This design was run with modified .lib files in place of the original ASAP7 PDK's. Gate delays, capacitances and power were changed (see the excerpt below), so these are not the results of the original ASAP7. The PDK's .lef, .gds and wire RC files are unchanged.

**src/rtl/hls_seq_pkg.sv**
```systemverilog
// ---------------------------------------------------------------------------
// hls_seq_pkg
// Shared types for the HLS run sequencer: the controller state enum, the
// result status codes streamed on res_status, and the per-channel capture
// record handed from the capture slices to the reporting logic.
// ---------------------------------------------------------------------------
package hls_seq_pkg;

  // Controller states, in the order a run walks through them.
  typedef enum logic [2:0] {
    S_IDLE,
    S_RST0,
    S_RST1,
    S_START,
    S_RUN,
    S_REPORT,
    S_NEXT,
    S_FIN
  } seq_state_t;

  // Status codes carried on res_status.
  localparam logic [1:0] ST_FAIL    = 2'd0;
  localparam logic [1:0] ST_PASS    = 2'd1;
  localparam logic [1:0] ST_TIMEOUT = 2'd2;

  // Flags half of a channel's result record; the latency lives next to it
  // because its width is a module parameter.
  typedef struct packed {
    logic       captured;
    logic [1:0] status;
  } cap_rec_t;

  // Status of a channel that raised done with the given self-check flag.
  function automatic logic [1:0] status_of(input logic pass);
    return pass ? ST_PASS : ST_FAIL;
  endfunction

endpackage

```
**src/rtl/hls_seq_capture.sv**
```systemverilog
// ---------------------------------------------------------------------------
// hls_seq_capture
// One channel's measurement slice. Latches the cycle count and pass flag on
// the first done of a run and ignores any later done until the next clear.
// When the controller fires the watchdog, an uncaptured channel records the
// current count (the timeout value) with timeout status; a done in that same
// cycle takes priority.
//
// Ports:
//   clock, reset    system clock, synchronous active-high reset
//   clear           high in the START cycle; restarts the slice and still
//                   captures a done arriving in that same cycle
//   enable          high during RUN
//   force_timeout   watchdog expiry, only meaningful with enable
//   done, pass      accelerator done_port and self-check result
//   count           latency value of the current cycle
//   rec             captured flag and status
//   cycles          latched latency
// ---------------------------------------------------------------------------
module hls_seq_capture
  import hls_seq_pkg::*;
#(
  parameter int CNT_W = 32
) (
  input  logic             clock,
  input  logic             reset,
  input  logic             clear,
  input  logic             enable,
  input  logic             force_timeout,
  input  logic             done,
  input  logic             pass,
  input  logic [CNT_W-1:0] count,
  output cap_rec_t         rec,
  output logic [CNT_W-1:0] cycles
);

  // First done wins; a clear doubles as the START-cycle capture so a done
  // coinciding with acc_start measures as one cycle.
  always_ff @(posedge clock) begin
    if (reset) begin
      rec.captured <= 1'b0;
      rec.status   <= ST_FAIL;
      cycles       <= '0;
    end else if (clear) begin
      rec.captured <= done;
      rec.status   <= done ? status_of(pass) : ST_FAIL;
      cycles       <= done ? count : '0;
    end else if (enable && !rec.captured) begin
      if (done) begin
        rec.captured <= 1'b1;
        rec.status   <= status_of(pass);
        cycles       <= count;
      end else if (force_timeout) begin
        rec.captured <= 1'b1;
        rec.status   <= ST_TIMEOUT;
        cycles       <= count;
      end
    end
  end

endmodule

```
**src/rtl/hls_run_sequencer.sv**
```systemverilog
// ---------------------------------------------------------------------------
// hls_run_sequencer
// Run controller for Bambu-generated accelerators. For each run of a
// campaign it resets all N_CH accelerators for two cycles, pulses start,
// measures each channel's latency with a watchdog, then streams one result
// record per channel over a valid/ready port. Campaigns repeat the run
// num_runs times (0 counts as 1).
//
// Ports:
//   clock, reset        system clock, synchronous active-high reset
//   go                  campaign start pulse, ignored while busy
//   num_runs            runs per campaign, latched when go is accepted
//   acc_reset           accelerator resets (active-high)
//   acc_start           one-cycle start pulse to every channel
//   acc_done, acc_pass  accelerator done_port and self-check result
//   res_valid/ready     result record handshake
//   res_ch, res_run     channel index and 0-based run index of the record
//   res_cycles          measured latency in cycles (start cycle counts as 1)
//   res_status          ST_FAIL / ST_PASS / ST_TIMEOUT
//   busy                campaign in progress
//   campaign_done       one-cycle pulse after the final record
//
// Optional feature, macro SEQ_STATS_EN: adds stat_min / stat_max (latency
// range over pass and fail records) and stat_fail (fail plus timeout
// record count), cleared by reset and by an accepted go.
// ---------------------------------------------------------------------------
module hls_run_sequencer
  import hls_seq_pkg::*;
#(
  parameter int N_CH    = 1,
  parameter int CNT_W   = 32,
  parameter int TIMEOUT = 200000000,
  parameter int RUNS_W  = 8,
  localparam int CH_W   = (N_CH > 1) ? $clog2(N_CH) : 1,
  localparam int FAIL_W = RUNS_W + $clog2(N_CH) + 1
) (
  input  logic              clock,
  input  logic              reset,
  input  logic              go,
  input  logic [RUNS_W-1:0] num_runs,
  output logic [N_CH-1:0]   acc_reset,
  output logic [N_CH-1:0]   acc_start,
  input  logic [N_CH-1:0]   acc_done,
  input  logic [N_CH-1:0]   acc_pass,
  output logic              res_valid,
  input  logic              res_ready,
  output logic [CH_W-1:0]   res_ch,
  output logic [RUNS_W-1:0] res_run,
  output logic [CNT_W-1:0]  res_cycles,
  output logic [1:0]        res_status,
  output logic              busy,
  output logic              campaign_done
`ifdef SEQ_STATS_EN
  ,
  output logic [CNT_W-1:0]  stat_min,
  output logic [CNT_W-1:0]  stat_max,
  output logic [FAIL_W-1:0] stat_fail
`endif
);

  localparam logic [CNT_W-1:0] TMO = CNT_W'(TIMEOUT);
  // Counter value during the first RUN cycle; saturates for tiny watchdogs.
  localparam logic [CNT_W-1:0] CNT_RUN0 = (TIMEOUT > 1) ? CNT_W'(2) : TMO;
  localparam logic [CH_W-1:0]  LAST_CH  = CH_W'(N_CH - 1);

  seq_state_t        state;
  logic [CNT_W-1:0]  counter;
  logic [RUNS_W-1:0] run_idx;
  logic [RUNS_W-1:0] runs_lat;
  logic [CH_W-1:0]   rep_idx;

  logic [CNT_W-1:0]  cur_count;
  logic [CH_W-1:0]   next_idx;
  logic [CH_W-1:0]   load_idx;
  logic [RUNS_W-1:0] run_next;
  logic              cap_clear;
  logic              cap_enable;
  logic              cap_timeout;
  logic              all_seen;

  cap_rec_t          cap_rec    [N_CH];
  logic [CNT_W-1:0]  cap_cycles [N_CH];
  logic [N_CH-1:0]   cap_done;

  // Latency reported for a done seen this cycle: the START cycle counts as
  // 1, and the register holds the value for each RUN cycle.
  always_comb begin
    cur_count   = (state == S_START) ? CNT_W'(1) : counter;
    cap_clear   = (state == S_START);
    cap_enable  = (state == S_RUN);
    cap_timeout = (state == S_RUN) && (counter == TMO);
    next_idx    = rep_idx + 1'b1;
    load_idx    = res_valid ? next_idx : rep_idx;
    run_next    = run_idx + 1'b1;
    all_seen    = &(cap_done | acc_done);
  end

  genvar g;
  generate
    for (g = 0; g < N_CH; g++) begin : g_cap
      hls_seq_capture #(
        .CNT_W(CNT_W)
      ) u_cap (
        .clock        (clock),
        .reset        (reset),
        .clear        (cap_clear),
        .enable       (cap_enable),
        .force_timeout(cap_timeout),
        .done         (acc_done[g]),
        .pass         (acc_pass[g]),
        .count        (cur_count),
        .rec          (cap_rec[g]),
        .cycles       (cap_cycles[g])
      );
      assign cap_done[g] = cap_rec[g].captured;
    end
  endgenerate

  // Campaign FSM. All outputs are registered and set on the transition into
  // the state that owns them, so acc_reset covers RST0/RST1 exactly and
  // acc_start covers START exactly. In REPORT the first record is loaded the
  // cycle after entry; each accepted record loads the next one in the same
  // edge so transfers can run back to back.
  always_ff @(posedge clock) begin
    if (reset) begin
      state         <= S_IDLE;
      counter       <= '0;
      run_idx       <= '0;
      runs_lat      <= '0;
      rep_idx       <= '0;
      acc_reset     <= '0;
      acc_start     <= '0;
      res_valid     <= 1'b0;
      res_ch        <= '0;
      res_run       <= '0;
      res_cycles    <= '0;
      res_status    <= ST_FAIL;
      busy          <= 1'b0;
      campaign_done <= 1'b0;
    end else begin
      acc_start     <= '0;
      campaign_done <= 1'b0;
      case (state)
        S_IDLE: begin
          if (go) begin
            state     <= S_RST0;
            runs_lat  <= (num_runs == '0) ? RUNS_W'(1) : num_runs;
            run_idx   <= '0;
            acc_reset <= '1;
            busy      <= 1'b1;
          end
        end
        S_RST0: begin
          state <= S_RST1;
        end
        S_RST1: begin
          acc_reset <= '0;
          acc_start <= '1;
          state     <= S_START;
        end
        S_START: begin
          counter <= CNT_RUN0;
          state   <= S_RUN;
        end
        S_RUN: begin
          if (counter != TMO) begin
            counter <= counter + 1'b1;
          end
          if (all_seen || (counter == TMO)) begin
            rep_idx <= '0;
            state   <= S_REPORT;
          end
        end
        S_REPORT: begin
          if (!res_valid || res_ready) begin
            if (res_valid && (rep_idx == LAST_CH)) begin
              res_valid <= 1'b0;
              state     <= S_NEXT;
            end else begin
              res_valid  <= 1'b1;
              rep_idx    <= load_idx;
              res_ch     <= load_idx;
              res_run    <= run_idx;
              res_cycles <= cap_cycles[load_idx];
              res_status <= cap_rec[load_idx].status;
            end
          end
        end
        S_NEXT: begin
          run_idx <= run_next;
          if (run_next == runs_lat) begin
            campaign_done <= 1'b1;
            state         <= S_FIN;
          end else begin
            acc_reset <= '1;
            state     <= S_RST0;
          end
        end
        S_FIN: begin
          busy  <= 1'b0;
          state <= S_IDLE;
        end
        default: begin
          state <= S_IDLE;
        end
      endcase
    end
  end

`ifdef SEQ_STATS_EN
  // Running statistics over accepted records. Timeouts carry no real
  // latency, so they only bump the failure count.
  always_ff @(posedge clock) begin
    if (reset || ((state == S_IDLE) && go)) begin
      stat_min  <= '1;
      stat_max  <= '0;
      stat_fail <= '0;
    end else if ((state == S_REPORT) && res_valid && res_ready) begin
      if (res_status != ST_TIMEOUT) begin
        if (res_cycles < stat_min) stat_min <= res_cycles;
        if (res_cycles > stat_max) stat_max <= res_cycles;
      end
      if (res_status != ST_PASS) begin
        stat_fail <= stat_fail + 1'b1;
      end
    end
  end
`endif

endmodule

```
**config.mk**
```make
export PLATFORM = asap7
export DESIGN_NAME = hls_run_sequencer
export DESIGN_NICKNAME = d
export VERILOG_FILES = /design/src/rtl/hls_seq_pkg.sv /design/src/rtl/hls_seq_capture.sv /design/src/rtl/hls_run_sequencer.sv
export SDC_FILE = /design/constraint.sdc
export NUM_CORES = 1
export LEC_CHECK = 0
export BUFFER_PORTS_ARGS = -buffer_cell BUFx2_ASAP7_75t_R
export CORE_MARGIN = 2
export CORE_UTILIZATION = 33
export CORNER = WC
export DETAILED_ROUTE_END_ITERATION = 8
export PLACE_DENSITY = 0.65
export SKIP_LAST_GASP = 1
export SLEW_MARGIN = 20
export SYNTH_ARGS = -nofsm -noshare
export SYNTH_HDL_FRONTEND = slang
export SYNTH_HIERARCHICAL = 1
export SYNTH_MINIMUM_KEEP_SIZE = 0
export SYNTH_SLANG_ARGS = --single-unit
export WC_NLDM_LIB_FILES = /design/modified/asap7sc7p5t_AO_RVT_SS_nldm_211120.lib /design/modified/asap7sc7p5t_INVBUF_RVT_SS_nldm_220122.lib /design/modified/asap7sc7p5t_OA_RVT_SS_nldm_211120.lib /design/modified/asap7sc7p5t_SIMPLE_RVT_SS_nldm_211120.lib /design/modified/asap7sc7p5t_SEQ_RVT_SS_nldm_220123.lib
```
**constraint.sdc**
```tcl
# times in ps, capacitances in fF
create_clock -name clock -period 550 [get_ports clock]
set_clock_uncertainty 20 [all_clocks]
set_input_delay 55 -clock clock [delete_from_list [all_inputs] [get_ports clock]]
set_output_delay 55 -clock clock [all_outputs]
set_load 2 [all_outputs]
```
**asap7_excerpts/config.mk**
```make
# Some lines of asap7/config.mk
# The design's config.mk overrides what is set with ?=.
export DONT_USE_CELLS          = *x1p*_ASAP7* *xp*_ASAP7*
export DONT_USE_CELLS          += SDF* ICG*
export IO_PLACER_H             ?= M4
export IO_PLACER_V             ?= M5
export MIN_ROUTING_LAYER       ?= M2
export MIN_CLK_ROUTING_LAYER   ?= M4
export MAX_ROUTING_LAYER       ?= M7
```
**asap7_excerpts/tech.lef**
```lef
# Some lines of asap7/lef/asap7_tech_1x_201209.lef
LAYER M2
  TYPE ROUTING ;
  DIRECTION HORIZONTAL ;
  WIDTH 0.018 ;
  PITCH 0.045 0.036 ;
END M2
LAYER M3
  TYPE ROUTING ;
  DIRECTION VERTICAL ;
  PITCH 0.036 ;
  WIDTH 0.018 ;
END M3
LAYER M4
  TYPE ROUTING ;
  DIRECTION HORIZONTAL ;
  PITCH 0.048 ;
  WIDTH 0.024 ;
END M4
LAYER M5
  TYPE ROUTING ;
  DIRECTION VERTICAL ;
  PITCH 0.048 ;
  WIDTH 0.024 ;
END M5
LAYER M6
  TYPE ROUTING ;
  DIRECTION HORIZONTAL ;
  PITCH 0.064 ;
  WIDTH 0.032 ;
END M6
LAYER M7
  TYPE ROUTING ;
  DIRECTION VERTICAL ;
  PITCH 0.064 ;
  WIDTH 0.032 ;
  TYPE ROUTING ;
  DIRECTION VERTICAL ;
END M7
# Some lines of asap7/lef/asap7sc7p5t_28_R_1x_220121a.lef
SITE asap7sc7p5t
  CLASS CORE ;
  SIZE 0.054 BY 0.270 ;
END asap7sc7p5t
```
**asap7_excerpts/setRC.tcl**
```tcl
# Some lines of asap7/setRC.tcl
# Resistance in kohm and capacitance in fF, per um of wire. Final timing uses extracted values instead.
set_layer_rc -layer M2 -resistance 4.62311E-02 -capacitance 1.84542E-01
set_layer_rc -layer M3 -resistance 3.63251E-02 -capacitance 1.53955E-01
set_layer_rc -layer M4 -resistance 2.03083E-02 -capacitance 1.89434E-01
set_layer_rc -layer M5 -resistance 1.93005E-02 -capacitance 1.71593E-01
set_layer_rc -layer M6 -resistance 1.18619E-02 -capacitance 1.76146E-01
set_layer_rc -layer M7 -resistance 1.25311E-02 -capacitance 1.47030E-01
set_wire_rc -signal -resistance 3.23151E-02 -capacitance 1.73323E-01
set_wire_rc -clock -resistance 5.13971E-02 -capacitance 1.44549E-01
```
**asap7_excerpts/modified/cells.lib**
```liberty
/* Modified .lib (not the original ASAP7 values) */
/* Excerpt of the modified library that the flow read. It holds, for a selection of cell families,
   the type with the most instances after synthesis of run 1. Some cells of the worst setup path
   after layout of run 1 are included. Delay tables are given for some arcs of that path, cut to the
   rows and columns near its slews and loads. Further tables are examples, with their first few
   index points only. Units and nominal conditions, the same in each file, are given once.
   Everything else is left out. */
/* /design/modified/asap7sc7p5t_AO_RVT_SS_nldm_211120.lib (modified) */
library (asap7sc7p5t_AO_RVT_SS_nldm_211120) {
  delay_model : table_lookup;
  capacitive_load_unit (1,ff);
  leakage_power_unit : "1pW";
  time_unit : "1ps";
  voltage_unit : "1V";
  nom_voltage : 0.63;
  lu_table_template (delay_template_7x7_x1) {
    variable_1 : input_net_transition;
    variable_2 : total_output_net_capacitance;
  }
  cell (AO21x1_ASAP7_75t_R) {
    area : 0.08748;
    pin (Y) {
      direction : output;
      function : "(A1 * A2) + (B)";
      max_capacitance : 46.08;
      timing () {
        related_pin : "A1";
        timing_sense : positive_unate;
        timing_type : combinational;
        cell_fall (delay_template_7x7_x1) {
          index_1 ("40, 80");
          index_2 ("5.76, 11.52");
          values ( \
            "59.0284, 83.7509", \
            "67.4186, 92.2002" \
          );
        }
      }
    }
    pin (A1) {
      direction : input;
      capacitance : 0.545376;
    }
    pin (A2) {
      direction : input;
      capacitance : 0.559947;
    }
    pin (B) {
      direction : input;
      capacitance : 0.560889;
    }
  }
  cell (AOI211x1_ASAP7_75t_R) {
    area : 0.17496;
    pin (Y) {
      direction : output;
      function : "(!A1 * !B * !C) + (!A2 * !B * !C)";
      max_capacitance : 46.08;
      timing () {
        related_pin : "A2";
        timing_sense : negative_unate;
        timing_type : combinational;
        cell_rise (delay_template_7x7_x1) {
          index_1 ("20, 40");
          index_2 ("0.72, 1.44, 2.88");
          values ( \
            "20.4051, 26.6022, 38.7688", \
            "23.1638, 29.8422, 42.042" \
          );
        }
      }
    }
    pin (A1) {
      direction : input;
      capacitance : 0.806375;
    }
    pin (A2) {
      direction : input;
      capacitance : 0.893434;
    }
    pin (B) {
      direction : input;
      capacitance : 0.869323;
    }
    pin (C) {
      direction : input;
      capacitance : 0.958674;
    }
  }
  cell (AOI21x1_ASAP7_75t_R) {
    area : 0.11664;
    leakage_power () {
      value : 2116.26;
    }
    pin (Y) {
      direction : output;
      function : "(!A1 * !B) + (!A2 * !B)";
      max_capacitance : 23.04;
    }
    pin (A1) {
      direction : input;
      capacitance : 1.09122;
    }
    pin (A2) {
      direction : input;
      capacitance : 0.938473;
    }
    pin (B) {
      direction : input;
      capacitance : 1.13033;
    }
  }
}
/* /design/modified/asap7sc7p5t_INVBUF_RVT_SS_nldm_220122.lib (modified) */
library (asap7sc7p5t_INVBUF_RVT_SS_nldm_211120) {
  lu_table_template (delay_template_7x7_x1) {
    variable_1 : input_net_transition;
    variable_2 : total_output_net_capacitance;
  }
  cell (BUFx2_ASAP7_75t_R) {
    area : 0.0729;
    leakage_power () {
      value : 1282.41;
    }
    pin (Y) {
      direction : output;
      function : "A";
      max_capacitance : 92.16;
      timing () {
        related_pin : "A";
        timing_sense : positive_unate;
        timing_type : combinational;
        cell_rise (delay_template_7x7_x1) {
          index_1 ("5, 10, 20");
          index_2 ("1.44, 2.88");
          values ( \
            "21.9664, 26.7343", \
            "23.6738, 28.463", \
            "26.9073, 31.6534" \
          );
        }
      }
    }
    pin (A) {
      direction : input;
      capacitance : 0.612865;
    }
  }
  cell (INVx1_ASAP7_75t_R) {
    area : 0.04374;
    leakage_power () {
      value : 530.369;
    }
    pin (Y) {
      direction : output;
      function : "!A";
      max_capacitance : 46.08;
      timing () {
        related_pin : "A";
        timing_sense : negative_unate;
        timing_type : combinational;
        cell_rise (delay_template_7x7_x1) {
          index_1 ("5, 10");
          index_2 ("0.72, 1.44");
          values ( \
            "7.65074, 11.2599", \
            "9.01323, 12.6473" \
          );
        }
      }
    }
    pin (A) {
      direction : input;
      capacitance : 0.694519;
    }
  }
}
/* /design/modified/asap7sc7p5t_OA_RVT_SS_nldm_211120.lib (modified) */
library (asap7sc7p5t_OA_RVT_SS_nldm_211120) {
  lu_table_template (delay_template_7x7_x1) {
    variable_1 : input_net_transition;
    variable_2 : total_output_net_capacitance;
  }
  power_lut_template (power_template_7x7_x1) {
    variable_1 : input_transition_time;
    variable_2 : total_output_net_capacitance;
  }
  cell (OA211x2_ASAP7_75t_R) {
    area : 0.11664;
    leakage_power () {
      value : 1616.2;
    }
    pin (Y) {
      direction : output;
      function : "(A1 * B * C) + (A2 * B * C)";
      max_capacitance : 92.16;
      timing () {
        related_pin : "A1";
        timing_sense : positive_unate;
        timing_type : combinational;
        cell_rise (delay_template_7x7_x1) {
          index_1 ("5, 10, 20");
          index_2 ("1.44, 2.88");
          values ( \
            "35.9422, 42.1405", \
            "37.2603, 43.4434", \
            "40.0736, 46.2747" \
          );
        }
      }
      internal_power () {
        related_pin : "C";
        when : "(!A1 * A2 * B)";
        rise_power (power_template_7x7_x1) {
          index_1 ("5, 10");
          index_2 ("1.44, 2.88");
          values ( \
            "0.125457, 0.128745", \
            "0.124868, 0.128165" \
          );
        }
      }
    }
    pin (A1) {
      direction : input;
      capacitance : 0.538496;
    }
    pin (A2) {
      direction : input;
      capacitance : 0.57287;
    }
    pin (B) {
      direction : input;
      capacitance : 0.434281;
    }
    pin (C) {
      direction : input;
      capacitance : 0.446436;
    }
  }
}
/* /design/modified/asap7sc7p5t_SIMPLE_RVT_SS_nldm_211120.lib (modified) */
library (asap7sc7p5t_SIMPLE_RVT_SS_nldm_211120) {
  lu_table_template (delay_template_7x7_x1) {
    variable_1 : input_net_transition;
    variable_2 : total_output_net_capacitance;
  }
  power_lut_template (power_template_7x7_x1) {
    variable_1 : input_transition_time;
    variable_2 : total_output_net_capacitance;
  }
  cell (AND3x1_ASAP7_75t_R) {
    area : 0.08748;
    leakage_power () {
      value : 1522.88;
    }
    pin (Y) {
      direction : output;
      function : "(A * B * C)";
      max_capacitance : 46.08;
      timing () {
        related_pin : "A";
        timing_sense : positive_unate;
        timing_type : combinational;
        cell_rise (delay_template_7x7_x1) {
          index_1 ("5, 10");
          index_2 ("0.72, 1.44, 2.88");
          values ( \
            "24.2722, 28.6877, 36.3479", \
            "25.1885, 29.5779, 37.26" \
          );
        }
      }
    }
    pin (A) {
      direction : input;
      capacitance : 0.581588;
    }
    pin (B) {
      direction : input;
      capacitance : 0.541801;
    }
    pin (C) {
      direction : input;
      capacitance : 0.540964;
    }
  }
  cell (NAND2x1_ASAP7_75t_R) {
    area : 0.08748;
    leakage_power () {
      value : 764.925;
    }
    pin (Y) {
      direction : output;
      function : "(!A) + (!B)";
      max_capacitance : 46.08;
      timing () {
        related_pin : "A";
        timing_sense : negative_unate;
        timing_type : combinational;
        cell_rise (delay_template_7x7_x1) {
          index_1 ("5, 10");
          index_2 ("0.72, 1.44");
          values ( \
            "17.8135, 23.4619", \
            "19.7702, 25.4671" \
          );
        }
      }
    }
    pin (A) {
      direction : input;
      capacitance : 1.13763;
    }
    pin (B) {
      direction : input;
      capacitance : 1.13707;
    }
  }
  cell (NOR2x1_ASAP7_75t_R) {
    area : 0.08748;
    leakage_power () {
      value : 1054.97;
    }
    pin (Y) {
      direction : output;
      function : "(!A * !B)";
      max_capacitance : 46.08;
      timing () {
        related_pin : "A";
        timing_sense : negative_unate;
        timing_type : combinational;
        cell_rise (delay_template_7x7_x1) {
          index_1 ("5, 10");
          index_2 ("0.72, 1.44, 2.88");
          values ( \
            "8.64571, 11.5288, 17.232", \
            "9.65762, 12.5621, 18.2887" \
          );
        }
      }
    }
    pin (A) {
      direction : input;
      capacitance : 1.18466;
    }
    pin (B) {
      direction : input;
      capacitance : 1.20412;
    }
  }
  cell (OR2x2_ASAP7_75t_R) {
    area : 0.08748;
    pin (Y) {
      direction : output;
      function : "(A) + (B)";
      max_capacitance : 92.16;
      timing () {
        related_pin : "B";
        timing_sense : positive_unate;
        timing_type : combinational;
        cell_fall (delay_template_7x7_x1) {
          index_1 ("40, 80");
          index_2 ("2.88, 5.76");
          values ( \
            "54.7497, 64.0864", \
            "65.7888, 75.4317" \
          );
        }
      }
    }
    pin (A) {
      direction : input;
      capacitance : 0.468304;
    }
    pin (B) {
      direction : input;
      capacitance : 0.481953;
    }
  }
  cell (OR3x1_ASAP7_75t_R) {
    area : 0.08748;
    leakage_power () {
      value : 1177.71;
    }
    pin (Y) {
      direction : output;
      function : "(A) + (B) + (C)";
      max_capacitance : 46.08;
      internal_power () {
        related_pin : "C";
        rise_power (power_template_7x7_x1) {
          index_1 ("5, 10, 20");
          index_2 ("0.72, 1.44");
          values ( \
            "0.0944976, 0.097887", \
            "0.0926088, 0.0959993", \
            "0.0879767, 0.0908305" \
          );
        }
      }
    }
    pin (A) {
      direction : input;
      capacitance : 0.543687;
    }
    pin (B) {
      direction : input;
      capacitance : 0.505794;
    }
    pin (C) {
      direction : input;
      capacitance : 0.50631;
    }
  }
  cell (OR4x1_ASAP7_75t_R) {
    area : 0.10206;
    pin (Y) {
      direction : output;
      function : "(A) + (B) + (C) + (D)";
      max_capacitance : 46.08;
      timing () {
        related_pin : "D";
        timing_sense : positive_unate;
        timing_type : combinational;
        cell_fall (delay_template_7x7_x1) {
          index_1 ("20, 40");
          index_2 ("1.44, 2.88");
          values ( \
            "71.965, 82.9686", \
            "75.4466, 86.4417" \
          );
        }
      }
    }
    pin (A) {
      direction : input;
      capacitance : 0.548448;
    }
    pin (B) {
      direction : input;
      capacitance : 0.504781;
    }
    pin (C) {
      direction : input;
      capacitance : 0.500794;
    }
    pin (D) {
      direction : input;
      capacitance : 0.519697;
    }
  }
  cell (OR5x1_ASAP7_75t_R) {
    area : 0.11664;
    pin (Y) {
      direction : output;
      function : "(A) + (B) + (C) + (D) + (E)";
      max_capacitance : 46.08;
      timing () {
        related_pin : "D";
        timing_sense : positive_unate;
        timing_type : combinational;
        cell_fall (delay_template_7x7_x1) {
          index_1 ("40, 80");
          index_2 ("1.44, 2.88");
          values ( \
            "90.4619, 102.65", \
            "96.6496, 108.8" \
          );
        }
      }
      timing () {
        related_pin : "E";
        timing_sense : positive_unate;
        timing_type : combinational;
        cell_fall (delay_template_7x7_x1) {
          index_1 ("10, 20, 40");
          index_2 ("1.44, 2.88");
          values ( \
            "85.9965, 98.2034", \
            "88.0662, 100.248", \
            "91.423, 103.637" \
          );
        }
      }
    }
    pin (A) {
      direction : input;
      capacitance : 0.478227;
    }
    pin (B) {
      direction : input;
      capacitance : 0.430392;
    }
    pin (C) {
      direction : input;
      capacitance : 0.428862;
    }
    pin (D) {
      direction : input;
      capacitance : 0.430129;
    }
    pin (E) {
      direction : input;
      capacitance : 0.466953;
    }
  }
  cell (XOR2x2_ASAP7_75t_R) {
    area : 0.16038;
    leakage_power () {
      value : 1744.51;
    }
    pin (Y) {
      direction : output;
      function : "(A * !B) + (!A * B)";
      max_capacitance : 92.16;
      timing () {
        related_pin : "A";
        timing_sense : positive_unate;
        timing_type : combinational;
        when : "!B";
        cell_rise (delay_template_7x7_x1) {
          index_1 ("5, 10, 20");
          index_2 ("1.44, 2.88, 5.76");
          values ( \
            "37.5801, 44.5261, 56.4942", \
            "39.2371, 46.1683, 58.1279", \
            "42.0916, 49.0226, 60.963" \
          );
        }
      }
    }
    pin (A) {
      direction : input;
      capacitance : 1.13532;
    }
    pin (B) {
      direction : input;
      capacitance : 1.20755;
    }
  }
}
/* /design/modified/asap7sc7p5t_SEQ_RVT_SS_nldm_220123.lib (modified) */
library (asap7sc7p5t_SEQ_RVT_SS_nldm_220123) {
  lu_table_template (delay_template_7x7) {
    variable_1 : input_net_transition;
    variable_2 : total_output_net_capacitance;
  }
  power_lut_template (passive_power_template_7x1) {
    variable_1 : input_transition_time;
  }
  cell (DFFHQNx1_ASAP7_75t_R) {
    area : 0.2916;
    leakage_power () {
      value : 2896.38;
    }
    pin (QN) {
      direction : output;
      function : "IQN";
      max_capacitance : 46.08;
      timing () {
        related_pin : "CLK";
        timing_sense : non_unate;
        timing_type : rising_edge;
        cell_fall (delay_template_7x7) {
          index_1 ("10, 20, 40");
          index_2 ("0.72, 1.44");
          values ( \
            "63.6806, 71.1541", \
            "66.9375, 74.411", \
            "73.0859, 80.5559" \
          );
        }
      }
    }
    pin (CLK) {
      direction : input;
      capacitance : 0.589562;
      internal_power () {
        when : "(!D * !QN)";
        fall_power (passive_power_template_7x1) {
          index_1 ("5, 10");
          values ( \
            "0.663414, 0.660323" \
          );
        }
      }
    }
    pin (D) {
      direction : input;
      capacitance : 0.692638;
    }
    ff (IQN,IQNN) {
      clocked_on : "CLK";
      next_state : "!D";
    }
  }
}
```
The following results are with the modified .lib, not the original.
=== Word level (Yosys, flattened, before mapping) ===
Index checks and enable logic that the tools add are counted.

* Add/subtract/negate cells: 3
* $lt $le $gt $ge: 1
* Equality and inequality tests: 17
* Mux-type cells: 37
* Bitwise operators: 4
* Reductions and logical operators: 27

{| class="wikitable"
|+ Operators with widths
! kind !! count
|-
| 32-bit 2-to-1 mux || 8
|-
| 32-bit case mux with 2 select lines || 1
|-
| 32-bit by 1-bit adder with 32-bit output (second input constant) || 1
|-
| 32-bit by 28-bit == test with 1-bit output (second input constant) || 1
|-
| 32-bit by 28-bit != test with 1-bit output (second input constant) || 1
|-
| 3-bit 2-to-1 mux || 9
|-
| 3-bit case mux with 8 select lines || 1
|-
| 8-bit 2-to-1 mux || 2
|-
| 8-bit case mux with 2 select lines || 1
|-
| 2-bit != test (second input constant) || 7
|-
| 3-bit == test (second input constant) || 4
|-
| 2-bit AND reduction || 6
|-
| 1-bit 2-to-1 mux || 11
|-
| 2-bit nonzero test || 5
|-
| 8-bit by 1-bit adder with 8-bit output (second input constant) || 1
|-
| 8-bit == test || 1
|-
| 8-bit logical NOT || 1
|-
| 4-bit AND reduction || 2
|-
| 3-bit by 2-bit == test with 1-bit output (second input constant) || 2
|-
| 3-bit AND reduction || 2
|-
| 3-bit nonzero test || 2
|-
| 1-bit case mux with 2 select lines || 2
|-
| 3-bit by 1-bit == test with 1-bit output (second input constant) || 1
|-
| 1-bit logical AND || 3
|-
| other kinds (10) || 14
|}

* Bits in registers: 135
* Bits of input ports: 14
* Output and inout bits: 48
* Logic and storage cells: 106

=== Logic depth before layout (Yosys ltp) ===
Gate-level depths: netlist of run 1.

* Depth in word-level cells: 6
* Mapped depth: 11
* Depth with buffers taken out: 8

=== Modules after synthesis ===
The synthesis of run 1 kept the hierarchy.

{| class="wikitable"
|+ By module, submodules not included
! module !! instances !! cells an instance !! area each (um^2) !! sequential area each (um^2)
|-
| hls_run_sequencer || 1 || 590 || 74.154 || 29.160
|-
| hls_seq_capture || 1 || 199 || 24.903 || 10.206
|}

=== Worst setup path after synthesis of run 1 ===
No wires, ideal clock.

* Path type: flip-flop to flip-flop
* Start: register counter[2]
* End: register counter[26]
* Library setup time: 24.7 ps
* Data arrival time: 511.4 ps
* Data required time: 505.3 ps
* Setup slack: -6.1 ps
* Stages on the path, launching flop included: 9
* Buffers on the path: 2
* Period minus slack after synthesis: 556.1 ps
* Path through: DFFHQNx1 -> OR3x1 -> BUFx2 -> OR5x1 -> AO21x1 -> BUFx3 -> OR3x1 -> XOR2x2 -> AND2x2

* Cells in the longest elaborated chain, start to end: 3
* Elaborated cells between the ends (all ways): 6
* Classes of those cells: 1 x add/sub; 2 x eq/ne; 2 x mux; 1 x reduce/logical

{| class="wikitable"
|+ RTL lines
! item !! line !! RTL
|-
| start, declared || hls_run_sequencer.sv:67 || <nowiki>logic [CNT_W-1:0] counter;</nowiki>
|-
| start signal, assigned || hls_run_sequencer.sv:167 || <nowiki>counter <= counter + 1'b1;</nowiki>
|-
| 32-bit by 1-bit adder with 32-bit output / 32-bit by 28-bit != test with 1-bit output (equally long branches) || hls_run_sequencer.sv:167, hls_run_sequencer.sv:166 ||
|-
| 32-bit 2-to-1 mux / 2-bit != test (equally long branches) || n/a ||
|-
| 32-bit case mux with 2 select lines / 2-bit AND reduction (equally long branches) || n/a ||
|}

Several ways; a longest one is shown, not always the timed one. The select of a mux whose other input is x is not followed.
A chain may end at the register's enable or synchronous reset.

=== Worst setup path after layout of run 1 ===
* Start: register counter[7]
* End: register counter[24]

The elaborated chain is that of the path after synthesis.

=== Cells and area after synthesis of run 1, for the excerpt's cell types ===
{| class="wikitable"
|+ Instances and area
! cell type !! count !! area (um^2)
|-
| DFFHQNx1 || 135 || 39.366
|-
| INVx1 || 115 || 5.030
|-
| OR3x1 || 63 || 5.511
|-
| OA211x2 || 55 || 6.415
|-
| BUFx2 || 51 || 3.718
|-
| AOI21x1 || 44 || 5.132
|-
| OR2x2 || 43 || 3.762
|-
| NOR2x1 || 39 || 3.412
|-
| NAND2x1 || 31 || 2.712
|-
| AND3x1 || 29 || 2.537
|-
| AO21x1 || 17 || 1.487
|-
| OR4x1 || 16 || 1.633
|-
| XOR2x2 || 10 || 1.604
|-
| OR5x1 || 8 || 0.933
|-
| AOI211x1 || 2 || 0.350
|-
| types not in the excerpt (17) || 131 || 15.455
|-
| all cells || 789 || 99.057
|}

=== Slew, load and delay along the final worst setup path of run 1 ===
Extracted parasitics: loads include the wires, and delays are computed at the effective capacitance, not at the whole load.

* Path type: flip-flop to flip-flop
* Launch clock arrival: 122.2 ps

{| class="wikitable"
|+ Arc by arc
! cell type !! timing arc !! edges !! wire delay to the input (ps) !! input slew (ps) !! fanout !! output load (fF) !! arc delay (ps) !! arrival at the output (ps)
|-
| DFFHQNx1 || CLK to QN || rise to fall || 0.0 || 23.6 || 2 || 1.26 || 73.6 || 195.7
|-
| OR5x1 || E to Y || fall to fall || 0.1 || 33.7 || 3 || 2.40 || 98.4 || 294.2
|-
| OR5x1 || D to Y || fall to fall || 0.2 || 48.8 || 3 || 1.74 || 94.3 || 388.7
|-
| AO21x1 || A1 to Y || fall to fall || 0.0 || 41.2 || 8 || 6.25 || 61.0 || 449.8
|-
| OR2x2 || B to Y || fall to fall || 0.4 || 63.6 || 4 || 3.77 || 64.0 || 514.2
|-
| OR4x1 || D to Y || fall to fall || 0.5 || 33.8 || 2 || 1.58 || 75.4 || 590.1
|-
| AOI211x1 || A2 to Y || fall to rise || 0.1 || 35.5 || 1 || 0.74 || 22.7 || 613.0
|}

* Data arrival time: 613.0 ps
* Data required time: 625.0 ps
* Setup slack: 12.0 ps

The following results are with the modified .lib, not the original.
==> results of run 1 <==
kinds of logic after synthesis:
family / share of synthesized area (%)
DFF: 39.74
buffers and inverters: 9.508
and+or+nand+nor: 25.68
AOI/OAI and AO/OA: 21.98
xor gates and xnor gates: 3.091
timing repair:
| item | CTS | global route |
|---|---|---|
| setup buffers | 0 | 0 |
| endpoints found under the hold margin | 33 | 0 |
| hold buffers | 26 | 0 |
routing by layer:
layer	wire length, um	share of wire [%]	up-vias	track usage [%]
M1	-	-	2828	-
M2	815	44	3671	12.02
M3	885	48	242	9.551
M4	93	5.0	52	1.154
M5	52	2.8	0	1.509
M6	0	0	0	0
M7	0	0	-	0
sequential cells by signal (all words and copies together), names as in the netlist, 2 cells and up:
register            flops
counter                32
g_cap.u_cap/cycles     32
res_cycles             32
res_run                 8
run_idx                 8
runs_lat                8
g_cap.u_cap/rec         3
state                   3
res_status              2
critical path, stage by stage (launching register included):
cell                  delay [ps]
DFFHQNx1_ASAP7_75t_R          74
OR5x1_ASAP7_75t_R             98
OR5x1_ASAP7_75t_R             94
AO21x1_ASAP7_75t_R            61
OR2x2_ASAP7_75t_R             64
OR4x1_ASAP7_75t_R             75
AOI211x1_ASAP7_75t_R          23
area by class of cell:
class	instances	share of cell area, %
inverter	115	4.480
tap	126	3.234
timing repair buffer	124	8.574
clock buffer	22	3.401
sequential	135	34.66
multi-input combinational	483	44.27
clock inverter	10	1.386
cell usage in the layout (no fill, tap or decap), types with 4 or more instances in the layout:
cell and n:
OA211x2_ASAP7_75t_R 55, AND5x1_ASAP7_75t_R 4, OR4x1_ASAP7_75t_R 16, AND4x1_ASAP7_75t_R 13, XNOR2x2_ASAP7_75t_R 8, AND2x2_ASAP7_75t_R 25, DFFHQNx1_ASAP7_75t_R 135, AO21x1_ASAP7_75t_R 16
NOR2x1_ASAP7_75t_R 39, OR5x1_ASAP7_75t_R 8, OR2x2_ASAP7_75t_R 43, XOR2x2_ASAP7_75t_R 10, OA21x2_ASAP7_75t_R 18, AND3x1_ASAP7_75t_R 29, OAI21x1_ASAP7_75t_R 42, BUFx10_ASAP7_75t_R 18
NAND2x1_ASAP7_75t_R 31, OR3x1_ASAP7_75t_R 63, AOI21x1_ASAP7_75t_R 44, INVx4_ASAP7_75t_R 6, BUFx2_ASAP7_75t_R 120, INVx1_ASAP7_75t_R 113
path summary, 6_finish.rpt:
path | from | to | slack (ps)
setup / recovery | counter[7] | counter[24] | 12
hold / removal | acc_done | g_cap[0].u_cap/rec[1] | 7
setup reg to reg | counter[7] | counter[24] | 12
hold reg to reg | g_cap[0].u_cap/rec[1] | g_cap[0].u_cap/rec[1] | 55
power groups by stage:
| stage | clock network, W | registers [W] | logic, W |
|---|---|---|---|
| after global routing | 0.000223 | 0.000419 | 0.000224 |
| after detailed placement | 0 | 0.000430 | 0.000209 |
| after CTS | 0.000215 | 0.000418 | 0.000214 |
| final | 0.000213 | 0.000418 | 0.000212 |
| after floorplan | 0 | 0.000427 | 0.000182 |
| after global placement | 0 | 0.000430 | 0.000208 |
through the flow:
stage / instance area [um^2] / power (W) / hold slack, ps / worst slack [ps] / std cells
2_1_floorplan: 99.11 / 0.0006096 / 27.57 / 3.698 / 789
3_3_place_gp: 106.3 / 0.0006383 / 54.18 / 25.24 / 957
3_5_place_dp: 106.3 / 0.0006393 / 54.69 / 21.11 / 957
4_1_cts: 113.6 / 0.0008472 / 3.400 / 16.04 / 1015
5_1_grt: 113.6 / 0.0008668 / 3.090 / 3.047 / 1015
6_report: 113.6 / 0.0008429 / 7.476 / 12.01 / 1015
==> results, run 1 <==
- The flow ran to the end, and the final reports show no timing, DRC or antenna violations.
- The flip-flop cell with the highest count after synthesis is DFFHQNx1_ASAP7_75t_R.
- The CTS root buffer is BUFx4_ASAP7_75t_R.
- After technology mapping, the gate count stands at 789.
- The arrival time of the worst setup path is 613 ps.
- After synthesis, flip-flops and latches occupy 39.74% of the total area.
- The region available for standard cell placement spans 293.0 um^2.
- The share of the core filled with cells is 38.77%.
- The area of the mapped netlist is 99.06 um^2.
- For this run, the number of Yosys warnings is 33.
- The clock tree from TritonCTS is built.
- After clock tree synthesis, the clock-pin slew on the worst setup and hold paths is 24 ps.
- The wire length of the first global-routing pass is 3.018 mm.
- Global routing used 4.980% of the available tracks.
- The net switching power figure is 0.0002539 W.
- CTS saw 135 sinks.
- The total of max-cap violations is 0.
- Along the worst hold path, the cell count comes to 5.
- The count of final hold-check violations is 0.
- In this run, post-CTS repair resized a total of 0 instances.
- Of all cell types, the one taking the most synthesized area is DFFHQNx1_ASAP7_75t_R.
- The total number of placement rows is 63.
- The number of nets handed over by synthesis was 803.
- The antenna diode count is 0.
- The final route contains 6793 vias.
- Measured along the x axis, the die boundary spans 21.33 um.
- The number of routed nets with antenna violations is 0.
- The average detailed-routed wire length per instance is 1.819 um.
- The area share of the leading cell type in the synthesized netlist is 39.74%.
- The post-detailed-route DRC marker count is 0.
- The area of all sequential standard cells is 39.37 um^2.
- The pre-antenna-repair detailed-routing pass consisted of 4 iterations.
- The part of the power in combinational logic is 25.2%.
- The number of synthesized register bits is 135.
- The number of global-route vias before repair is 6147.
- The worst setup path is of the reg -> reg kind.
- From bottom edge to top edge, the die measures 21.33 um.
- Counting cells, the worst reg-to-reg path comes to 6.
- The worst hold-check path type is in -> reg.
- The worst-case IR drop observed on VDD is 2.616 mV.
- The commonest cells after synthesis are DFFHQNx1_ASAP7_75t_R, INVx1_ASAP7_75t_R, OR3x1_ASAP7_75t_R.
- The part of the power in the clock network is 25.2%.
- The share of async-settable or async-resettable flops after synthesis is 0%.
- Global routing finished with a remaining overflow of 0.
- The internal cell power is 0.0005877 W.
- Entering global routing, the biggest net connects 92 pins.
- The H-tree generated during clock tree synthesis spans 4 levels.
- The final max-slew violation count is 0.
- From synthesis to final layout, the design area changed by 14.67%.
- The share of post-route cells with drive strength above 1 is 36.33%.
- The cell leakage power is 1309 nW.
- The launching element type of the critical path is a flop.
- Yosys instantiated no cell more often than DFFHQNx1_ASAP7_75t_R.
- The setup TNS after final layout is 0 ps.
- The total power per unit cell area is 7420 nW/um^2.
- The final wirelength is 1.846 mm.
- The total area of multi-input combinational cells is 50.29 um^2.
- The die covers 454.8 um^2.
- Along the worst path, the maximum fanout reaches 8.
- The I/O pin total is 62.
- The count of fill cells added during filler insertion is 1404.
- The number of buffers created by CTS is 17.
- STA classifies the critical path endpoint as a flop.
- The count of input and output buffers is 61.
- The mean instance size in the synthesized netlist is 0.1255 um^2.
- Net switching is 30.12% of the power.
- Timing would allow up to 1859 MHz.
- The final critical path takes up 97.82% of the cycle.
- The longest clock path from root to sink contains 2 buffers.
- After the first detailed-routing iteration, the DRC count stood at 241.
- Clock latency on the worst-skew pair, taken at its later pin, is 122 ps.
- For this configuration, the core starts out at a cell density of 33.81%.
- Routability-driven placement finished with a final weighted congestion of 0.5494.
- Sequential cells burn 49.6% of the power.
- Setup repair after global routing left no endpoint under its margin.
- In this run, distinct cell masters in the synthesized netlist total 32.
- The count of final setup violators is 0.
- At the worst endpoint, the required time is 625 ps.
- The normalized max-slew margin is 44.80%.
- The final critical delay including setup and external delays is 538.0 ps.
- For the pin with the worst max-slew slack, the measured transition is 176.6 ps.
- The via-per-instance ratio is 6.693.
- The number of nets in the final layout is 890.
- Once detailed placement completed, the half-perimeter wirelength came to 1.337 mm.
- Yosys attributes the largest share of cell area to DFFHQNx1_ASAP7_75t_R, OA211x2_ASAP7_75t_R, OR3x1_ASAP7_75t_R, AOI21x1_ASAP7_75t_R, INVx1_ASAP7_75t_R.
No activity file was read; power rests on OpenSTA's default activity.
==> run 2: changes to the inputs <==
- REMOVE_ABC_BUFFERS: default -> 1
The following results are with the modified .lib, not the original.
==> run 2 against run 1 <==
Effect of this change: hold slack got worse by 2.0 ps; global-route usage about the same; sequential cell count unchanged; register-to-register slack about the same; largest power group unchanged; core utilization increased by 0.36 points.
==> results, run 2 (synthesized netlist as in run 1, its figures left out) <==
- The number of nets in the final layout is 896 (+0.67%).
- The cell depth of the worst setup path came to 7 (+1).
- The HPWL reported at the end of detailed placement is 1.346 mm (+0.69%).
- The post-detailed-route DRC marker count is 0 (unchanged).
- The cell leakage power is 1304 nW (-0.35%).
- The wire length of the first global-routing pass is 3.012 mm (-0.20%).
- The count of input and output buffers is 61 (unchanged).
- The buffer depth of the longest clock path is 2 (unchanged).
- The run finished with clean final reports.
- The final critical delay including setup and external delays came to 537.2 ps (-0.7395 ps).
- The die footprint was 454.8 um^2 (unchanged).
- The average detailed-routed wire length per instance was 1.793 um (-1.4%).
- The net switching fraction of the power came to 31.29% (+1.2 points).
- The largest voltage drop on the vdd net came to 2.643 mV (+1.1%).
- The total number of placement rows is 63 (unchanged).
- Setup repair after global routing left no endpoint under its margin.
- The number of cells after detailed placement is 960 (+0.31%).
- The source-to-sink clock delay at the later pin of the worst-skew pair came to 121 ps (about the same).
- The largest registers in the layout are counter: 32 flops, g_cap.u_cap/cycles: 32 flops, res_cycles: 32 flops.
- The largest net degree at the start of global routing came to 54 (-41%).
- The required time of the critical path is 642 ps (+17 ps).
- The number of routed nets with antenna violations came to 0 (unchanged).
- The overall global routing resource usage is 4.985% (+0.0052 points).
- The normalized max-slew margin is 46.68% (+1.9 points).
- The maximum fanout encountered on the critical timing path was 8 (unchanged).
- The area of the core was 293.0 um^2 (unchanged).
- The ratio of final minimum period to clock period came to 97.68% (-0.13 points).
- The cell with the largest stage delay on the worst path is OR5x1_ASAP7_75t_R.
- The clock net sink count is 135 (unchanged).
- The biggest cell delay along the critical path was 98 ps (about the same).
- The via total after detailed routing is 6734 (-0.87%).
- The height of the die is 21.33 um (unchanged).
- The signal on the critical path passes through OR5x1, OR5x1, AO21x2, BUFx2, OR3x1, XNOR2x1, AND2x2.
- The width of the chip is 21.33 um (unchanged).
- The CTS H-tree depth is 4 (unchanged).
- The worst hold-check path type is in -> reg.
- The number of violations reported at the end of detailed-routing iteration 0 is 183 (-24%).
- The antenna diode count came to 0 (unchanged).
- The share of post-route cells with drive strength above 1 is 36.87% (+0.54 points).
- The number of global-route vias before repair is 6134 (-0.21%).
- The number of optimization iterations in the first detailed-route pass was 4 (unchanged).
- The initial core utilization came to 33.81% (unchanged).
- The final wirelength is 1.831 mm (-0.81%).
- The clock transition at the register clock pins on the worst setup and hold paths after CTS is 25 ps (about the same).
- The count of final setup violators is 0 (unchanged).
- The post-layout total power is 0.0008589 W (+1.9%).
- The actual transition at the worst max-transition pin is 170.6 ps (-6.019 ps).
- The arrival time of the worst setup path is 630 ps (+17 ps).
- The clock tree from TritonCTS is built.
- The leading cell type in the layout, fill and taps excluded is DFFHQNx1_ASAP7_75t_R.
- The count of final hold-check violations is 0 (unchanged).
- The total power per unit cell area is 7492 nW/um^2 (+0.96%).
- The highest clock rate was 1861 MHz (+0.14%).
- The setup TNS after final layout is 0 ps (unchanged).
- The internal cell power is 0.0005888 W (+0.19%).
- The via-per-instance ratio was 6.595 (-1.5%).
- The critical path in this run is classified as reg -> reg.
- The number of cells in the finished layout apart from fillers was 1021 (+0.59%).
- The number of buffers inserted to repair setup after CTS is 0 (unchanged).
- The count of buffering cells on the critical path with inverters included was 1 (+1).
- The number of cells on the worst hold path is 4 (-1).
- The total of max-cap violations came to 0 (unchanged).
- The family with the most delay on the worst path is simple AND/OR/NAND/NOR gates.
- The fraction of power consumed by sequential logic came to 48.6% (-1.0 points).
- The net switching power figure is 0.0002688 W (+5.9%).
- The routability congestion estimate from global placement is 0.5314 (-3.3%).
- From synthesis to final layout, the design area changed by 15.73%.
- In the layout the commonest cells are DFFHQNx1_ASAP7_75t_R, BUFx2_ASAP7_75t_R, INVx1_ASAP7_75t_R.
- In this design, the critical path's most frequently occurring cell is OR5x1_ASAP7_75t_R.
- The part of the power in the clock network is 26.8% (+1.6 points).
- The share of the core filled with cells is 39.13% (+0.36 points).
- The final max-slew violation count is 0 (unchanged).
- The I/O pin total is 62 (unchanged).
- STA classifies the critical path endpoint as a flop.
- STA classifies the critical path startpoint as a flop.
- The number of cells traversed by the worst register-to-register path is 7 (+1).
- The number of buffers created by CTS is 17 (unchanged).
- The total overflow reported by the global router was 0 (unchanged).
- The CTS root buffer is BUFx4_ASAP7_75t_R.
- The part of the power in combinational logic is 24.6% (-0.6 points).
run 2: changes by cell type in the layout (fill, tap and decap cells not counted), sizes merged:
cell / delta
BUF: +2
CKINVDC: +4
run 2: per-layer routing:
| metal | track usage [%] | up-vias | routed length, um |
|---|---|---|---|
| M7 | 0 | - | 0 |
| M6 | 0 | 0 | 0 |
| M5 | 1.289 | 0 | 38 |
| M4 | 1.698 | 42 | 113 |
| M3 | 9.622 | 223 | 868 |
| M2 | 11.67 | 3629 | 811 |
| M1 | - | 2840 | - |
run 2: metrics by stage:
stage                     area (um^2)  hold WS [ps]  setup WS, ps
final                           114.6         5.454         12.75
after global placement          106.1         51.26         10.72
after global routing            114.6         2.236         3.557
after CTS                       114.6         3.758         1.749
after floorplan                 94.67         27.57        -566.0
after detailed placement        106.1         55.09         6.268
run 2: worst paths after layout:
check | from | end | slack (ps)
setup / recovery | counter[7] | counter[19] | 13
hold / removal | res_ready | rep_idx | 5
setup reg to reg | counter[7] | counter[19] | 13
hold reg to reg | g_cap[0].u_cap/rec[1] | g_cap[0].u_cap/rec[1] | 53
run 2: area by class of cell:
type / count / area, um^2
Tap cell: 126 / 3.674
Inverter: 115 / 5.088
Timing Repair Buffer: 130 / 9.783
Clock buffer: 18 / 3.441
Sequential cell: 135 / 39.37
Multi-Input combinational cell: 483 / 50.30
Fill cell: 1444 / 178.4
Clock inverter: 14 / 2.989
run 2: worst reg2reg max path: stages, from the launching register on:
cell and delay, ps:
DFFHQNx1_ASAP7_75t_R 74, OR5x1_ASAP7_75t_R 98, OR5x1_ASAP7_75t_R 95, AO21x2_ASAP7_75t_R 58
BUFx2_ASAP7_75t_R 43, OR3x1_ASAP7_75t_R 71, XNOR2x1_ASAP7_75t_R 47, AND2x2_ASAP7_75t_R 25
run 2: power by group through the flow:
stage | logic (W) | clock network [W] | registers [W]
5_1_grt | 0.000225 | 0.000241 | 0.000419
3_5_place_dp | 0.000210 | 0 | 0.000430
6_report | 0.000212 | 0.000230 | 0.000417
3_3_place_gp | 0.000209 | 0 | 0.000430
4_1_cts | 0.000215 | 0.000233 | 0.000418
2_1_floorplan | 0.000163 | 0 | 0.000435
run 2: repair_timing:
| action | in CTS | in global routing |
|---|---|---|
| endpoints found under the hold margin | 21 | 0 |
| hold buffers | 29 | 0 |
| gates resized for setup | 0 | 1 |
| setup endpoints to repair | 0 | 4 |
==> run 3: changes to the inputs <==
- MAX_ROUTING_LAYER: default -> M5
The following results are with the modified .lib, not the original.
==> run 3 against run 2 <==
Effect of this change: die area did not move; power down 2.2%; sequential power about the same; setup slack improved by 2.2 ps; global-route usage is 1.5 points higher; combinational power about the same; largest cell class unchanged; largest power group unchanged; core utilization is 0.54 points lower; first-iteration DRC count rose by 49%.
==> results, run 3 (synthesized netlist as in run 1, its figures left out) <==
- The count of input and output buffers is 61 (unchanged).
- The number of cells after detailed placement is 959 (-0.10%).
- The final wirelength is 1.849 mm (+0.98%).
- The detailed-routed wire length on M4 is 119 um (+5.3%).
- From synthesis to final layout, the design area changed by 14.14%.
- The required time of the critical path is 640 ps (-2 ps).
- The library cell used most frequently in the layout, excluding fill and tap cells, is DFFHQNx1_ASAP7_75t_R.
- The average detailed-routed wire length per instance was 1.815 um (+1.2%).
- The highest clock rate is 1869 MHz (+0.41%).
- The type of element capturing the critical path is a flop.
- The width of the chip is 21.33 um (unchanged).
- The total number of placement rows is 63 (unchanged).
- The number of buffers inserted to repair setup after CTS was 0 (unchanged).
- The worst slack at placement is 9.849 ps (+3.581 ps).
- The largest voltage drop on the vdd net is 2.097 mV (-21%).
- The final max-slew violation count is 0 (unchanged).
- The routability congestion estimate from global placement is 0.5730 (+7.8%).
- The clock net sink count was 135 (unchanged).
- The ratio of final minimum period to clock period came to 97.28% (-0.40 points).
- The signal on the critical path passes through OR5x1, OR5x1, AO21x2, BUFx3, OR3x1, XNOR2x1, AND2x2.
- The count of final hold-check violations is 0 (unchanged).
- The number of nets in the final layout was 895 (-0.11%).
- The share of post-route cells with drive strength above 1 is 36.73% (-0.14 points).
- The run finished with clean final reports.
- The number of cells traversed by the worst register-to-register path is 7 (unchanged).
- The clock transition at the register clock pins on the worst setup and hold paths after CTS is 23 ps (-2 ps).
- The CTS H-tree depth is 4 (unchanged).
- The number of routed nets with antenna violations is 0 (unchanged).
- The I/O pin total is 62 (unchanged).
- The largest net degree at the start of global routing is 60 (+11%).
- The number of cells in the finished layout apart from fillers is 1019 (-0.20%).
- The number of buffers created by CTS was 17 (unchanged).
- For hold timing, the worst endpoint is g_cap[0].u_cap/rec[1].
- The library cells used most frequently in the layout, excluding fill and tap cells, are DFFHQNx1_ASAP7_75t_R, BUFx2_ASAP7_75t_R, INVx1_ASAP7_75t_R.
- The total area of multi-input combinational cells came to 50.30 um^2 (unchanged).
- The setup slack of the critical path after layout is 14.95 ps (+2.198 ps).
- The clock tree from TritonCTS is built.
- The die footprint came to 454.8 um^2 (unchanged).
- The area of all sequential standard cells is 39.37 um^2 (unchanged).
- The cell leakage power is 1299 nW (-0.39%).
- The cell depth of the worst setup path is 7 (unchanged).
- Setup repair after global routing left no endpoint under its margin.
- The total overflow reported by the global router was 0 (unchanged).
- The reg-to-reg endpoint is counter[19].
- The worst hold slack was 5.858 ps (+0.4046 ps).
- The number of optimization iterations in the first detailed-route pass is 4 (unchanged).
- The arrival time of the worst setup path is 625 ps (-4 ps).
- The count of final setup violators was 0 (unchanged).
- The worst register-to-register path begins at counter[7].
- The count of buffering cells on the critical path with inverters included is 1 (unchanged).
- The HPWL reported at the end of detailed placement is 1.338 mm (-0.57%).
- The worst setup slack for register-to-register paths was 15 ps (+2 ps).
- The actual transition at the worst max-transition pin is 215.6 ps (+44.98 ps).
- In this run the clock root is driven by a BUFx4_ASAP7_75t_R.
- The antenna diode count is 0 (unchanged).
- The setup TNS after final layout is 0 ps (unchanged).
- The area of the core came to 293.0 um^2 (unchanged).
- The overall global routing resource usage is 6.486% (+1.5 points).
- The total power per unit cell area is 7428 nW/um^2 (-0.85%).
- The startpoint identified for the worst hold timing path is acc_done.
- The min-delay analysis places its worst path in the category in -> reg.
- The normalized max-slew margin is 32.62% (-14 points).
- The number of violations reported at the end of detailed-routing iteration 0 was 273 (+49%).
- The final critical delay including setup and external delays is 535.0 ps (-2.198 ps).
- The path type of the worst setup path is reg -> reg.
- The cell with the largest stage delay on the worst path is OR5x1_ASAP7_75t_R.
- The total of max-cap violations was 0 (unchanged).
- The launching element type of the critical path is a flop.
- The largest registers in the layout are counter: 32 flops, g_cap.u_cap/cycles: 32 flops, res_cycles: 32 flops.
- The height of the die is 21.33 um (unchanged).
- The maximum fanout encountered on the critical timing path is 8 (unchanged).
- The wire length of the first global-routing pass is 3.011 mm (about the same).
- The initial core utilization came to 33.81% (unchanged).
- The count of fill cells added during filler insertion is 1433 (-0.76%).
- The M3 routed wirelength is 874 um (+0.69%).
- The source-to-sink clock delay at the later pin of the worst-skew pair is 119 ps (-2 ps).
- The number of global-route vias before repair is 6178 (+0.72%).
- The family with the most delay on the worst path is simple AND/OR/NAND/NOR gates.
- The biggest cell delay along the critical path came to 99 ps (about the same).
- The post-detailed-route DRC marker count is 0 (unchanged).
- The cell with the most instances on the worst path is OR5x1_ASAP7_75t_R.
- The wire length the detailed router placed on M2 was 813 um (+0.25%).
- The buffer depth of the longest clock path is 2 (unchanged).
- The via-per-instance ratio is 6.658 (+0.94%).
- The number of cells on the worst hold path is 5 (+1).
- The via total after detailed routing was 6784 (+0.74%).
run 3: changes by cell type in the layout (fill, tap and decap cells not counted), sizes merged:
cell	before	now
INV	122	125
BUF	148	149
CKINVDC	7	1
run 3: layer usage:
layer | share of wire, % | vias to the layer above | global-route usage [%]
M7 | 0 | - | -
M6 | 0 | 0 | -
M5 | 2.3 | 0 | 1.395
M4 | 6.4 | 47 | 1.689
M3 | 47 | 251 | 9.596
M2 | 44 | 3649 | 11.60
M1 | - | 2837 | -
run 3: metrics by stage:
stage,total power [W],instance area (um^2),utilization (%)
floorplan,0.0005982,94.67,-
global placement,0.0006390,106.1,36.20
detailed placement,0.0006402,106.1,36.20
CTS,0.0008455,113.0,38.56
global route,0.0008651,113.1,38.59
finish,0.0008399,113.1,38.59
run 3: how the worst max path moves through the flow:
stage,from,endpoint
4_1_cts,counter[7],counter[19]
3_5_place_dp,counter[7],counter[19]
6_report,counter[7],counter[19]
3_3_place_gp,counter[7],counter[19]
5_1_grt,counter[7],counter[19]
2_1_floorplan,state[2],g_cap[0].u_cap/cycles[0]
run 3: layout make-up:
class	count	area share, %
inverters	115	4.500
clock inverters	11	1.096
well taps	126	3.250
repair buffers	129	8.640
multi-input cells	483	44.49
clock buffers	20	3.211
flip-flops and latches	135	34.82
run 3: worst reg2reg max path, delay by kind of cell, from the launching register on:
kind	cells	stage delay [ps]
XOR/XNOR	1	48
flip-flops	1	73
AND/OR/NAND/NOR	4	291
buffers and inverters	1	40
AO/OA/AOI/OAI	1	56
run 3: report_power, final:
| part | switching [W] | internal [W] |
|---|---|---|
| combinational | 0.000122 | 0.0000888 |
| clock | 0.000118 | 0.0000924 |
| sequential | 0.0000148 | 0.000403 |
| total | 0.000255 | 0.000584 |
run 3: what timing repair did:
action,CTS,global route
hold buffers,28,1
resized for setup,0,1
setup endpoints to repair,0,3
endpoints found under the hold margin,21,1
